**src/rtl/mux4_frame_sequencer_pkg.sv**
```systemverilog
// ============================================================================
//  Module      : mux4_seq_pkg
//  Description : Shared constants, FSM state encoding and parity helper for
//                the 4:1 mux frame sequencer.
//  Optional    : MUX4_SEQ_PARITY_EN (parity helper only used when defined)
//  Revision    : 1.0  initial release
// ============================================================================
`default_nettype none

package mux4_seq_pkg;

   localparam int WIDTH    = 4;   // data word width, matches the 4:1 mux
   localparam int ADDR_W   = 2;   // select width, clog2(WIDTH)
   localparam int LAST_IDX = 3;   // select value of the final data beat

   typedef enum logic [1:0] {
      IDLE  = 2'd0,
      SHIFT = 2'd1,
      PAR   = 2'd2
   } state_t;

   // Parity bit appended to a frame: even sense when odd_i=0, odd sense when 1.
   function automatic logic frame_parity(input logic [WIDTH-1:0] word_i,
                                         input logic             odd_i);
      return (^word_i) ^ odd_i;
   endfunction

endpackage

`default_nettype wire

```
**src/rtl/mux4_frame_sequencer_if.sv**
```systemverilog
// ============================================================================
//  Module      : mux4_frame_sequencer_if
//  Description : Word-in / mux-out bundle of the frame sequencer.
//                master : word producer + mux consumer side (drives in_*)
//                slave  : sequencer side (drives in_ready and mux/ser outputs)
//  Ports       : in_data, in_valid, in_ready  - word handshake
//                mux_d, mux_a                 - 4:1 mux data and select
//                ser_valid, ser_last          - serial bit qualifiers
//  Revision    : 1.0  initial release
// ============================================================================
`default_nettype none

interface mux4_frame_sequencer_if;
   import mux4_seq_pkg::*;

   logic [WIDTH-1:0]  in_data;
   logic              in_valid;
   logic              in_ready;
   logic [WIDTH-1:0]  mux_d;
   logic [ADDR_W-1:0] mux_a;
   logic              ser_valid;
   logic              ser_last;

   modport master (
      output in_data,
      output in_valid,
      input  in_ready,
      input  mux_d,
      input  mux_a,
      input  ser_valid,
      input  ser_last
   );

   modport slave (
      input  in_data,
      input  in_valid,
      output in_ready,
      output mux_d,
      output mux_a,
      output ser_valid,
      output ser_last
   );

endinterface

`default_nettype wire

```
**src/rtl/mux4_frame_sequencer_bitcnt.sv**
```systemverilog
// ============================================================================
//  Module      : mux4_seq_bitcnt
//  Description : Mux select counter. Clear has priority over enable; tc_o
//                flags the last data beat (count == LAST_IDX).
//  Ports       : clk, rst        - clock, synchronous active-high reset
//                clr_i           - force count to zero
//                en_i            - advance count by one
//                cnt_o           - current select value
//                tc_o            - terminal count
//  Revision    : 1.0  initial release
// ============================================================================
`default_nettype none

module mux4_seq_bitcnt
   import mux4_seq_pkg::*;
(
   input  wire logic              clk,
   input  wire logic              rst,
   input  wire logic              clr_i,
   input  wire logic              en_i,
   output      logic [ADDR_W-1:0] cnt_o,
   output      logic              tc_o
);

   logic [ADDR_W-1:0] cnt_q;

   always_ff @(posedge clk) begin
      if (rst || clr_i) begin
         cnt_q <= '0;
      end else if (en_i) begin
         cnt_q <= cnt_q + 1'b1;
      end
   end

   assign cnt_o = cnt_q;
   assign tc_o  = (cnt_q == ADDR_W'(LAST_IDX));

endmodule

`default_nettype wire

```
**src/rtl/mux4_frame_sequencer.sv**
```systemverilog
// ============================================================================
//  Module      : mux4_frame_sequencer
//  Description : Upstream sequencer for a 4:1 data mux. Holds each accepted
//                word on mux_d and steps mux_a 0..3 so the mux output is a
//                serial bitstream, LSB first, qualified by ser_valid/ser_last.
//  Parameters  : WIDTH (4 only), ADDR_W (2 only), PAR_ODD (parity sense)
//  Ports       : clk, rst  - clock, synchronous active-high reset
//                bus       - mux4_frame_sequencer_if.slave
//  Optional    : MUX4_SEQ_PARITY_EN adds a 5th parity beat per frame
//  Revision    : 1.0  initial release
// ============================================================================
`default_nettype none

module mux4_frame_sequencer #(
   parameter int WIDTH   = mux4_seq_pkg::WIDTH,
   parameter int ADDR_W  = mux4_seq_pkg::ADDR_W,
   parameter int PAR_ODD = 0
) (
   input  wire logic                     clk,
   input  wire logic                     rst,
   mux4_frame_sequencer_if.slave         bus
);
   import mux4_seq_pkg::*;

   // Elaboration-time guards on the fixed geometry and parity sense.
   if (WIDTH != 4 || ADDR_W != 2) begin : g_bad_geometry
      $error("mux4_frame_sequencer supports only WIDTH=4, ADDR_W=2");
   end
   if (PAR_ODD != 0 && PAR_ODD != 1) begin : g_bad_par_odd
      $error("mux4_frame_sequencer PAR_ODD must be 0 or 1");
   end

   state_t             state_q;
   logic [WIDTH-1:0]   mux_d_q;
   logic               ser_valid_q;
   logic               ser_last_q;

   logic               w_in_ready;
   logic               w_accept;
   logic               w_cnt_clr;
   logic               w_cnt_en;
   logic [ADDR_W-1:0]  w_cnt;
   logic               w_tc;

   // Ready depends on registers only, so a new word can land exactly on
   // the last beat of the current frame with no bubble.
   assign w_in_ready = (state_q == IDLE) || ser_last_q;
   assign w_accept   = bus.in_valid && w_in_ready;

   // Select restarts at 0 outside SHIFT and at every frame boundary, so it
   // never wraps inside a frame.
   assign w_cnt_clr  = (state_q != SHIFT) || w_tc;
   assign w_cnt_en   = (state_q == SHIFT) && !w_tc;

   mux4_seq_bitcnt u_bitcnt (
      .clk   (clk),
      .rst   (rst),
      .clr_i (w_cnt_clr),
      .en_i  (w_cnt_en),
      .cnt_o (w_cnt),
      .tc_o  (w_tc)
   );

   always_ff @(posedge clk) begin
      if (rst) begin
         state_q     <= IDLE;
         mux_d_q     <= '0;
         ser_valid_q <= 1'b0;
         ser_last_q  <= 1'b0;
      end else begin
         case (state_q)
            IDLE: begin
               if (w_accept) begin
                  state_q     <= SHIFT;
                  mux_d_q     <= bus.in_data;
                  ser_valid_q <= 1'b1;
                  ser_last_q  <= 1'b0;
               end
            end

            SHIFT: begin
`ifdef MUX4_SEQ_PARITY_EN
               if (w_tc) begin
                  // Replicating p on every mux input makes the output p
                  // regardless of select.
                  state_q    <= PAR;
                  mux_d_q    <= {WIDTH{frame_parity(mux_d_q, 1'(PAR_ODD))}};
                  ser_last_q <= 1'b1;
               end else begin
                  ser_last_q <= 1'b0;
               end
`else
               if (w_tc) begin
                  if (w_accept) begin
                     mux_d_q     <= bus.in_data;
                     ser_valid_q <= 1'b1;
                     ser_last_q  <= 1'b0;
                  end else begin
                     state_q     <= IDLE;
                     mux_d_q     <= '0;
                     ser_valid_q <= 1'b0;
                     ser_last_q  <= 1'b0;
                  end
               end else begin
                  // Flag the beat on which the select reaches LAST_IDX.
                  ser_last_q <= (w_cnt == ADDR_W'(LAST_IDX - 1));
               end
`endif
            end

`ifdef MUX4_SEQ_PARITY_EN
            PAR: begin
               if (w_accept) begin
                  state_q     <= SHIFT;
                  mux_d_q     <= bus.in_data;
                  ser_valid_q <= 1'b1;
                  ser_last_q  <= 1'b0;
               end else begin
                  state_q     <= IDLE;
                  mux_d_q     <= '0;
                  ser_valid_q <= 1'b0;
                  ser_last_q  <= 1'b0;
               end
            end
`endif

            default: begin
               state_q     <= IDLE;
               mux_d_q     <= '0;
               ser_valid_q <= 1'b0;
               ser_last_q  <= 1'b0;
            end
         endcase
      end
   end

   assign bus.in_ready  = w_in_ready;
   assign bus.mux_d     = mux_d_q;
   assign bus.mux_a     = w_cnt;
   assign bus.ser_valid = ser_valid_q;
   assign bus.ser_last  = ser_last_q;

endmodule

`default_nettype wire

```
**src/flat_wrapper.sv**
```systemverilog
// flat-port wrapper written by rule: the top's interface ports become plain ports
module mux4_frame_sequencer_flat import mux4_seq_pkg::*;
#(
   parameter int WIDTH   = mux4_seq_pkg::WIDTH,
   parameter int ADDR_W  = mux4_seq_pkg::ADDR_W,
   parameter int PAR_ODD = 0
)
  (clk, rst, bus_in_data, bus_in_valid, bus_in_ready, bus_mux_d, bus_mux_a, bus_ser_valid, bus_ser_last);
  mux4_frame_sequencer_if bus_i ();
  input  wire logic clk;
  input  wire logic rst;
  input wire logic [$bits(bus_i.in_data)-1:0] bus_in_data;
  input wire logic [$bits(bus_i.in_valid)-1:0] bus_in_valid;
  output wire logic [$bits(bus_i.in_ready)-1:0] bus_in_ready;
  output wire logic [$bits(bus_i.mux_d)-1:0] bus_mux_d;
  output wire logic [$bits(bus_i.mux_a)-1:0] bus_mux_a;
  output wire logic [$bits(bus_i.ser_valid)-1:0] bus_ser_valid;
  output wire logic [$bits(bus_i.ser_last)-1:0] bus_ser_last;
  assign bus_i.in_data = bus_in_data;
  assign bus_i.in_valid = bus_in_valid;
  assign bus_in_ready = bus_i.in_ready;
  assign bus_mux_d = bus_i.mux_d;
  assign bus_mux_a = bus_i.mux_a;
  assign bus_ser_valid = bus_i.ser_valid;
  assign bus_ser_last = bus_i.ser_last;
  mux4_frame_sequencer #(.WIDTH(WIDTH), .ADDR_W(ADDR_W), .PAR_ODD(PAR_ODD)) u_core (.clk(clk), .rst(rst), .bus(bus_i));
endmodule
```
**config.mk**
```make
export PLATFORM = ihp-sg13g2
export DESIGN_NAME = mux4_frame_sequencer_flat
export DESIGN_NICKNAME = d
export VERILOG_FILES = /design/src/rtl/mux4_frame_sequencer_pkg.sv /design/src/rtl/mux4_frame_sequencer_if.sv /design/src/rtl/mux4_frame_sequencer_bitcnt.sv /design/src/rtl/mux4_frame_sequencer.sv /design/src/flat_wrapper.sv
export SDC_FILE = /design/constraint.sdc
export NUM_CORES = 1
export LEC_CHECK = 0
export BUFFER_PORTS_ARGS = -buffer_cell sg13g2_buf_2
export CORE_AREA = 18 18 81 84
export DETAILED_ROUTE_END_ITERATION = 10
export DIE_AREA = 0 0 99 102
export PLACE_DENSITY = 0.45
export SETUP_SLACK_MARGIN = 0.05
export SLEW_MARGIN = 20
export SYNTH_ARGS = -nofsm -noshare
export SYNTH_HDL_FRONTEND = slang
export SYNTH_SLANG_ARGS = --single-unit
```
**constraint.sdc**
```tcl
create_clock -name clk -period 1.1 [get_ports clk]
set_clock_uncertainty 0.2 [all_clocks]
set_input_delay 0.11 -clock clk [delete_from_list [all_inputs] [get_ports clk]]
set_output_delay 0.11 -clock clk [all_outputs]
set_load 0.03 [all_outputs]
```
==> impl_metrics.py, run 1 <==
metrics = {
    "outcome": {
        "status": "finished, final reports clean",
    },
    "flow_run": {
        "drv_cap": 0,
    },
    "pwr": {
        "power.density_nw_per_um2": 603.3,
        "ir_drop_mv": 2.212,
        "power.leakage_nw": 183.0,
    },
    "critical_path": {
        "worstPathMaxFanout": 7,
        "path_class": "flop to flop",
        "worst_setup_path_end_kind": "flop",
        "start_kind": "flop",
        "cp_data_required_time_ns": 0.94,
        "arrival_ns": 0.78,
    },
    "drt": {
        "top_layer": "Metal3",
        "ant_nets": 0,
        "drc": 0,
        "wl_metal3_um": 564,
        "vias": 338,
        "initialDrtViolationCount": 23,
        "wl_per_cell_um": 19.69,
        "wl_metal2_um": 972,
        "wl_metal4_um": 0,
        "routed_wl_mm": 1.536,
        "first_pass_iters": 4,
        "vias_per_cell": 4.333,
    },
    "synthesis": {
        "synth_top_area_cell": "dfrbpq_1",
        "synthCells": 44,
        "avgSynthCellArea_um2": 18.52,
        "yosys_warnings": 1,
        "synth_common_cells": "dfrbpq_1, a21oi_1, nand3b_1",
        "ys_seq_area_share_pct": 54.13,
        "synth-seq-cells": 9,
        "mappedNetlistArea_um2": 814.7,
        "netlist.area_leader.share_pct": 54.13,
        "ys_types": 18,
        "synthFlopType": "dfrbpq_1",
        "yosysMostFrequentCell": "dfrbpq_1",
        "ys_top_cells_by_area": "dfrbpq_1, nand3b_1, a21o_1",
    },
    "floorplanning": {
        "coreArea_um2": 4010,
        "rows": 17,
        "ioPinCount": 16,
        "nWellTaps": 0,
        "dieArea_um2": 10100,
        "start_util_pct": 20.32,
        "die_h_um": 102,
        "die_w_um": 99,
    },
    "place": {
        "dp_hpwl_mm": 1.192,
        "gp_congestion": 0.4543,
        "dpl_cell_area_um2": 999.7,
        "portBuffers": 15,
    },
    "worst_hold_path": {
        "hold_path_class": "input port to flop",
    },
    "cts": {
        "htree_levels": 1,
        "insertion_delay_ns": 0.15,
        "cts_tree": "done",
        "numCtsBuffers": 3,
        "cts_root_buf": "buf_2",
        "clk_pin_slew_worst_paths_ns": 0.05,
        "cts_max_path_buffers": 2,
        "cts.sinks": 9,
    },
    "global_route": {
        "grt_max_degree": 9,
        "grt_pass1_wl_mm": 2.469,
        "antenna_found_initial": 0,
        "grt_overflow": 0,
        "gr-usage-all-layers_pct": 2.336,
        "grt_pass1_vias": 392,
    },
    "timing": {
        "fmax_mhz": 1064,
        "drv_fanout": 0,
        "fin_setup_tns_ns": 0,
        "slew_viol_final": 0,
        "hold_viol_final": 0,
        "timing.final.crit_period_ns": 0.9396,
        "worst_pin_slew_ns": 0.1401,
        "relSlewSlack_pct": 94.41,
        "final-setup-viol-count": 0,
        "finalCritPeriodShare_pct": 85.41,
        "rsz0062_at_grt": "no",
    },
    "layout": {
        "design.final.nets": 86,
        "n_antenna_cell": 0,
        "drive_gt1_share_pct": 28.21,
        "postLayoutCellArea_um2": 1130,
        "syn_to_final_growth_pct": 38.75,
    },
}
[worst max-delay path: stages (launching register included)]
cell and delay, ns:
dfrbpq_1 0.23, and3_1 0.12, nor3_2 0.14, a21o_1 0.14
[power by group]
part           internal (mW)  total [mW]  switching, mW
Combinational         0.0409      0.0852         0.0443
Sequential             0.463       0.473        0.00981
Clock                 0.0568       0.124         0.0671
[cells by family (layout without fill, tap and decap cells)]
group                     after synthesis  in the layout  synth area share, %
and+or+nand+nor                        18             18                22.72
AOI/OAI and AO/OA                      12             12                16.25
DFF                                     9              9                54.13
buffers and inverters                   3             29                4.232
other                                   1              9               0.8910
xor gates and xnor gates                1              1                1.782
[cells in the final DEF (no fill, tap or decap), types with 2 or more instances in the layout]
master,netlist,final
nand3_1,2,2
buf_2,0,18
nand3b_1,5,5
or2_1,2,2
nand2b_1,2,2
tiehi,1,9
dlygate4sd3_1,0,5
a21o_1,4,4
buf_1,0,2
a21oi_1,5,5
nor2_1,3,3
dfrbpq_1,9,8
a22oi_1,2,2
inv_1,2,3
[per-layer routing]
| layer | global-route usage [%] | up-vias |
|---|---|---|
| Metal3 | 3.530 | 0 |
| Metal4 | 0 | 0 |
| Metal5 | 0 | - |
| Metal2 | 6.065 | 120 |
| Metal1 | - | 218 |
[cell type report]
class | instances | area [um^2]
multi-input combinational | 31 | 332.0
sequential | 9 | 442.7
fill | 284 | 2879
clock inverter | 1 | 5.443
inverter | 2 | 10.89
clock buffer | 3 | 27.22
tie | 9 | 65.32
timing repair buffer | 23 | 246.8
[registers in the layout, summed over array words and instances, names as in the netlist]
name	cells
u_core.state_q	1
u_core.u_bitcnt.cnt_o	2
u_core.bus.ser_valid	1
u_core.bus.mux_d	4
u_core.bus.ser_last	1
[stage by stage]
step | power [mW] | hold WS [ns] | util, % | cells | worst slack, ns
3_3_place_gp | 0.5546 | 0.1014 | 24.93 | 68 | 0.1390
6_report | 0.6820 | 0.04100 | 28.19 | 78 | 0.1604
4_1_cts | 0.6900 | 0.03160 | 27.78 | 77 | 0.09685
3_5_place_dp | 0.5544 | 0.1027 | 24.93 | 68 | 0.1231
2_1_floorplan | 0.5274 | -0.04010 | - | 52 | 0.08709
5_1_grt | 0.7154 | 0.03272 | 28.19 | 78 | 0.06457
[final timing paths]
| kind | from | end | slack (ns) | depth (start not counted) |
|---|---|---|---|---|
| setup / recovery | u_core.u_bitcnt.cnt_o[0] | u_core.bus.mux_d[1] | 0.16 | 3 |
| hold / removal | rst | u_core.bus.ser_valid | 0.04 | 3 |
| setup reg to reg | u_core.u_bitcnt.cnt_o[0] | u_core.bus.mux_d[1] | 0.16 | 3 |
| hold reg to reg | u_core.bus.mux_d[0] | u_core.bus.mux_d[0] | 0.11 | 1 |
[repair_timing]
action / 4_1_cts / 5_1_grt
endpoints found under the hold margin: 5 / 0
hold buffers: 5 / 0
gates resized for setup: 0 / 1
setup buffers: 0 / 1
endpoints found under the setup margin: 0 / 6
Note: power is estimated with default switching activity, not from simulation.
==> inputs of run 2 (changes only) <==
--- a/config.mk
+++ b/config.mk
@@ -6,10 +6,12 @@
 export NUM_CORES = 1
 export LEC_CHECK = 0
 export BUFFER_PORTS_ARGS = -buffer_cell sg13g2_buf_2
+export CELL_PAD_IN_SITES_DETAIL_PLACEMENT = 1
+export CELL_PAD_IN_SITES_GLOBAL_PLACEMENT = 1
 export CORE_AREA = 18 18 81 84
 export DETAILED_ROUTE_END_ITERATION = 10
 export DIE_AREA = 0 0 99 102
-export PLACE_DENSITY = 0.45
+export PLACE_DENSITY = 0.53
 export SETUP_SLACK_MARGIN = 0.05
 export SLEW_MARGIN = 20
 export SYNTH_ARGS = -nofsm -noshare
==> constraint.sdc (replaced) <==
create_clock -name clk -period 0.92 [get_ports clk]
set_clock_uncertainty 0.2 [all_clocks]
set_input_delay 0.092 -clock clk [delete_from_list [all_inputs] [get_ports clk]]
set_output_delay 0.092 -clock clk [all_outputs]
set_load 0.05 [all_outputs]
==> run 2 against run 1 <==
Compared with the run above:
- the flow now finishes with violations (negative hold slack, negative setup slack)
- global-route usage up 0.77 points
- hold slack worse by 0.081 ns
- first-iteration DRC count up 39%
- via count up 25%
- critical path depth unchanged
==> impl_metrics.py, run 2 (synthesis results as in run 1) <==
metrics = {
    "cts": {
        "cts_tree": "done",
        "cts-hold-fix-buffers": 1,
        "cts_root_buf": "buf_2",
        "insertion_delay_ns": 0.16,
        "clk_pin_slew_worst_paths_ns": 0.06,
        "htree_levels": 1,
        "numCtsBuffers": 3,
        "cts.sinks": 9,
        "cts_max_path_buffers": 2,
    },
    "layout": {
        "layout_common_cells": "buf_2, tiehi, buf_1",
        "syn_to_final_growth_pct": 63.70,
        "drive_gt1_share_pct": 41.67,
        "design.final.nets": 92,
        "layout_commonest_cell": "buf_2",
        "n_antenna_cell": 0,
        "fin_util_pct": 33.26,
        "largest_reg_flops": 4,
        "fillerInstances": 297,
    },
    "drt": {
        "vias_per_cell": 5.012,
        "drc": 0,
        "wl_metal4_um": 22,
        "first_pass_iters": 3,
        "wl_per_cell_um": 23.82,
        "ant_nets": 0,
        "wl_metal3_um": 808,
        "vias": 421,
        "routed_wl_mm": 2.001,
        "initialDrtViolationCount": 32,
        "wl_metal2_mm": 1.170,
    },
    "critical_path": {
        "r2r_slack_ns": -0.007,
        "cpMaxStageDelayCell": "dfrbpq_2",
        "critical_path_buf_inv_count": 2,
        "start_kind": "flop",
        "crit_top_cell": "buf_8",
        "cp_data_required_time_ns": 0.63,
        "arrival_ns": 0.64,
        "path_class": "flop to output pin",
        "worst_setup_path_end_kind": "output pin",
        "path_delay_family": "flip-flops",
        "max_stage_delay_ns": 0.22,
        "crit_chain": "buf_8 > nand2b_2 > buf_8",
        "worstPathMaxFanout": 4,
    },
    "worst_hold_path": {
        "hold_path_class": "input port to flop",
    },
    "pwr": {
        "power.density_nw_per_um2": 671.8,
        "ir_drop_mv": 3.522,
        "total_power_mw": 0.8960,
        "power.leakage_nw": 168.7,
    },
    "place": {
        "portBuffers": 15,
        "dpl_worst_slack_ns": 0.01349,
        "dp_hpwl_mm": 1.409,
        "gp_congestion": 0.4702,
    },
    "timing": {
        "layout_setup_ws_ns": -0.007313,
        "slew_viol_final": 0,
        "whs_ns": -0.03969,
        "worst_pin_slew_ns": 0.1508,
        "drv_fanout": 0,
        "relSlewSlack_pct": 93.99,
        "fin_setup_tns_ns": -0.01802,
        "final-setup-viol-count": 5,
        "timing.final.crit_period_ns": 0.9273,
        "rsz0062_at_grt": "yes",
        "finalCritPeriodShare_pct": 100.8,
        "fmax_mhz": 1078,
        "hold_viol_final": 4,
    },
    "floorplanning": {
        "die_h_um": 102,
        "coreArea_um2": 4010,
        "nWellTaps": 0,
        "start_util_pct": 20.32,
        "rows": 17,
        "ioPinCount": 16,
        "die_w_um": 99,
        "dieArea_um2": 10100,
    },
    "outcome": {
        "status": "finished, violations left",
        "violations": "negative hold slack, negative setup slack",
    },
    "global_route": {
        "grt_overflow": 0,
        "grt_pass1_vias": 474,
        "grt_max_degree": 7,
        "gr-usage-all-layers_pct": 3.108,
        "grt_pass1_wl_mm": 3.261,
        "antenna_found_initial": 0,
    },
    "flow_run": {
        "drv_cap": 0,
    },
}
-- run 2: cell types whose count changed in the layout (fill, tap and decap cells not counted), sizes merged --
cell | previous run | this run
buf | 21 | 31
dlygate4sd3 | 5 | 0
dlygate4sd2 | 0 | 1
-- run 2: worst register-to-register path, delay by kind of cell (launching register included) --
family                 cells  stage delay, ns
DFF                        1            0.21
and+or+nand+nor            1            0.12
AOI/OAI and AO/OA          2            0.15
buffers and inverters      1            0.14
-- run 2: path summary, 6_finish.rpt --
kind,from,end,cells after the start
setup reg to reg,u_core.u_bitcnt.cnt_o[0],u_core.bus.mux_d[2],4
hold reg to reg,u_core.bus.mux_d[0],u_core.bus.mux_d[0],1
setup / recovery,u_core.state_q[0],bus_in_ready,3
hold / removal,bus_in_data[3],u_core.bus.mux_d[3],4
-- run 2: metrics by stage --
step | hold slack [ns] | std cells | cell area [um^2]
2_1_floorplan | -0.05810 | 52 | 878.2
3_3_place_gp | 0.09863 | 73 | 1041
3_5_place_dp | 0.1042 | 73 | 1041
4_1_cts | -0.04423 | 83 | 1263
5_1_grt | -0.04855 | 84 | 1334
6_report | -0.03969 | 84 | 1334
-- run 2: report_power, final --
part / total [mW] / switching [mW] / internal, mW
combinational: 0.169 / 0.0875 / 0.0819
clock: 0.164 / 0.0951 / 0.0683
sequential: 0.563 / 0.00944 / 0.554
total: 0.896 / 0.192 / 0.704
-- run 2: final cells by class --
| cell class | instances | area, um^2 | area share [%] |
|---|---|---|---|
| flip-flops and latches | 9 | 448.2 | 33.61 |
| repair buffers | 29 | 404.6 | 30.34 |
| multi-input cells | 31 | 359.3 | 26.94 |
| tie cells | 9 | 65.32 | 4.898 |
| clock buffers | 3 | 27.22 | 2.041 |
| inverters | 2 | 23.59 | 1.769 |
| clock inverters | 1 | 5.443 | 0.4082 |
-- run 2: routing by layer --
layer,track usage [%],up-vias,share of wire [%]
Metal5,0,-,0
Metal4,0.1410,0,1.1
Metal3,4.199,2,40
Metal2,8.557,186,58
Metal1,-,233,-
-- run 2: what timing repair did --
item	4_1_cts	5_1_grt
setup endpoints to repair	10	11
cloned	0	0
setup buffers	6	2
pin swaps	5	4
resized for setup	21	9
hold endpoints to repair	6	4
==> inputs of run 3 (changes only) <==
--- a/config.mk
+++ b/config.mk
@@ -5,13 +5,14 @@
 export SDC_FILE = /design/constraint.sdc
 export NUM_CORES = 1
 export LEC_CHECK = 0
-export BUFFER_PORTS_ARGS = -buffer_cell sg13g2_buf_2
 export CELL_PAD_IN_SITES_DETAIL_PLACEMENT = 1
 export CELL_PAD_IN_SITES_GLOBAL_PLACEMENT = 1
 export CORE_AREA = 18 18 81 84
 export DETAILED_ROUTE_END_ITERATION = 10
 export DIE_AREA = 0 0 99 102
-export PLACE_DENSITY = 0.53
+export DONT_BUFFER_PORTS = 1
+export PLACE_DENSITY = 0.47
+export REMOVE_ABC_BUFFERS = 1
 export SETUP_SLACK_MARGIN = 0.05
 export SLEW_MARGIN = 20
 export SYNTH_ARGS = -nofsm -noshare
==> run 3 against run 2 <==
Compared with the run above:
- the run still ends with negative hold slack, negative setup slack unresolved
- fmax decreased by 6.0%
- critical path type is now flop to flop
- via count decreased by 2.9%
- global-route usage decreased by 0.30 points
- combinational power decreased by 11%
- utilization decreased by 0.86 points
- largest power group unchanged
==> impl_metrics.py, run 3 (synthesis results as in run 1) <==
metrics = {
    "critical_path": {
        "path_delay_family": "buffers and inverters",
        "start_kind": "flop",
        "r2r_slack_ns": -0.07,
        "arrival_ns": 0.83,
        "cp_data_required_time_ns": 0.77,
        "cpMaxStageDelayCell": "dfrbpq_1",
        "crit_chain": "buf_1 > nand3_1 > buf_2 > a21oi_2 > a21o_1",
        "critical_path_buf_inv_count": 2,
        "max_stage_delay_ns": 0.21,
        "path_class": "flop to flop",
        "r2r-start": "u_core.bus.ser_last",
        "worstPathMaxFanout": 4,
        "worst_setup_path_end_kind": "flop",
        "reg2reg_depth": 5,
        "timing.rr.end": "u_core.bus.mux_d[0]",
    },
    "drt": {
        "ant_nets": 0,
        "vias": 409,
        "top_layer": "Metal4",
        "routed_wl_mm": 1.916,
        "drc": 0,
        "wl_per_cell_um": 23.37,
        "wl_metal4_um": 14,
        "wl_metal3_um": 705,
        "vias_per_cell": 4.988,
        "wl_metal2_mm": 1.196,
        "first_pass_iters": 4,
        "initialDrtViolationCount": 34,
    },
    "layout": {
        "largest_reg_flops": 4,
        "drive_gt1_share_pct": 35.37,
        "layout_common_cells": "buf_2, tiehi, buf_1, buf_8, dfrbpq_1",
        "regArea_um2": 446.3,
        "fin_util_pct": 32.40,
        "fillerInstances": 294,
        "syn_to_final_growth_pct": 59.47,
        "n_antenna_cell": 0,
        "layout_commonest_cell": "buf_2",
        "multiInputGateArea_um2": 359.3,
        "design.final.nets": 90,
    },
    "timing": {
        "slew_viol_final": 0,
        "drv_fanout": 0,
        "final-setup-viol-count": 6,
        "layout_setup_ws_ns": -0.06687,
        "whs_ns": -0.2329,
        "rsz0062_at_grt": "yes",
        "finalCritPeriodShare_pct": 107.3,
        "timing.final.crit_period_ns": 0.9869,
        "fmax_mhz": 1013,
        "relSlewSlack_pct": 93.91,
        "worst_pin_slew_ns": 0.1528,
        "hold_viol_final": 9,
    },
    "cts": {
        "htree_levels": 1,
        "cts.sinks": 9,
        "numCtsBuffers": 3,
        "clk_pin_slew_worst_paths_ns": 0.06,
        "insertion_delay_ns": 0.16,
        "cts-hold-fix-buffers": 4,
        "cts_root_buf": "buf_2",
        "cts_max_path_buffers": 2,
        "cts_tree": "done",
    },
    "flow_run": {
        "drv_cap": 0,
    },
    "floorplanning": {
        "die_h_um": 102,
        "die_w_um": 99,
        "nWellTaps": 0,
        "dieArea_um2": 10100,
        "coreArea_um2": 4010,
        "start_util_pct": 20.32,
        "ioPinCount": 16,
        "rows": 17,
    },
    "place": {
        "dp_hpwl_mm": 1.337,
        "gp_congestion": 0.4745,
        "dpl_worst_slack_ns": 0.002605,
        "portBuffers": 0,
    },
    "global_route": {
        "grt_pass1_wl_mm": 2.916,
        "antenna_found_initial": 0,
        "grt_overflow": 0,
        "grt_max_degree": 10,
        "gr-usage-all-layers_pct": 2.806,
        "grt_pass1_vias": 471,
    },
    "worst_hold_path": {
        "min_path_cells": 1,
        "holdPathEnd": "u_core.bus.ser_valid",
        "hold_path_class": "input port to flop",
        "worstHoldStart": "rst",
    },
    "pwr": {
        "total_power_mw": 0.8746,
        "ir_drop_mv": 3.403,
        "power.density_nw_per_um2": 673.2,
        "power.leakage_nw": 171.9,
    },
    "outcome": {
        "violations": "negative hold slack, negative setup slack",
        "status": "finished, violations left",
    },
}
==> run 3: routing by layer <==
metal	track usage, %	vias to the layer above
Metal5	0	-
Metal4	0	0
Metal3	4.125	2
Metal2	7.428	181
Metal1	-	226
==> run 3: worst max path at each step <==
stage | startpoint | slack [ns] | endpoint | depth (start not counted)
finish | u_core.bus.ser_last | -0.07 | u_core.bus.mux_d[0] | 5
global route | u_core.bus.ser_last | -0.13 | u_core.bus.mux_d[3] | 5
CTS | u_core.bus.ser_last | -0.05 | bus_in_ready | 3
detailed placement | u_core.u_bitcnt.cnt_o[0] | 0.003 | u_core.bus.mux_d[2] | 4
global placement | u_core.u_bitcnt.cnt_o[0] | 0.002 | u_core.bus.mux_d[2] | 4
floorplan | u_core.bus.ser_last | -0.20 | u_core.state_q[0] | 3
==> run 3: timing repair <==
item / CTS / global route
endpoints found under the hold margin: 9 / 9
setup buffers: 6 / 2
setup endpoints to repair: 14 / 16
pin swaps: 3 / 7
gates resized for setup: 7 / 20
==> run 3: metrics by stage <==
stage	hold WS (ns)	instance area, um^2	TNS (ns)	cells
floorplan	-0.05810	849.1	-0.9324	51
CTS	-0.2333	1170	-0.1682	81
global route	-0.2511	1299	-0.7283	82
finish	-0.2329	1299	-0.3123	82
detailed placement	-0.05089	1016	0	67
global placement	-0.05166	1016	0	67
==> run 3: power by group <==
part           switching, mW  internal (mW)  total (mW)
registers            0.00941          0.553       0.563
clock network         0.0934         0.0683       0.162
logic                 0.0749         0.0750       0.150
total                  0.178          0.697       0.875
==> run 3: cell type report <==
| type | instances | area share (%) |
|---|---|---|
| Multi-Input combinational cell | 31 | 27.65 |
| Clock inverter | 1 | 0.4190 |
| Clock buffer | 3 | 2.095 |
| Tie cell | 9 | 5.028 |
| Inverter | 2 | 0.8380 |
| Sequential cell | 9 | 34.36 |
| Timing Repair Buffer | 27 | 29.61 |
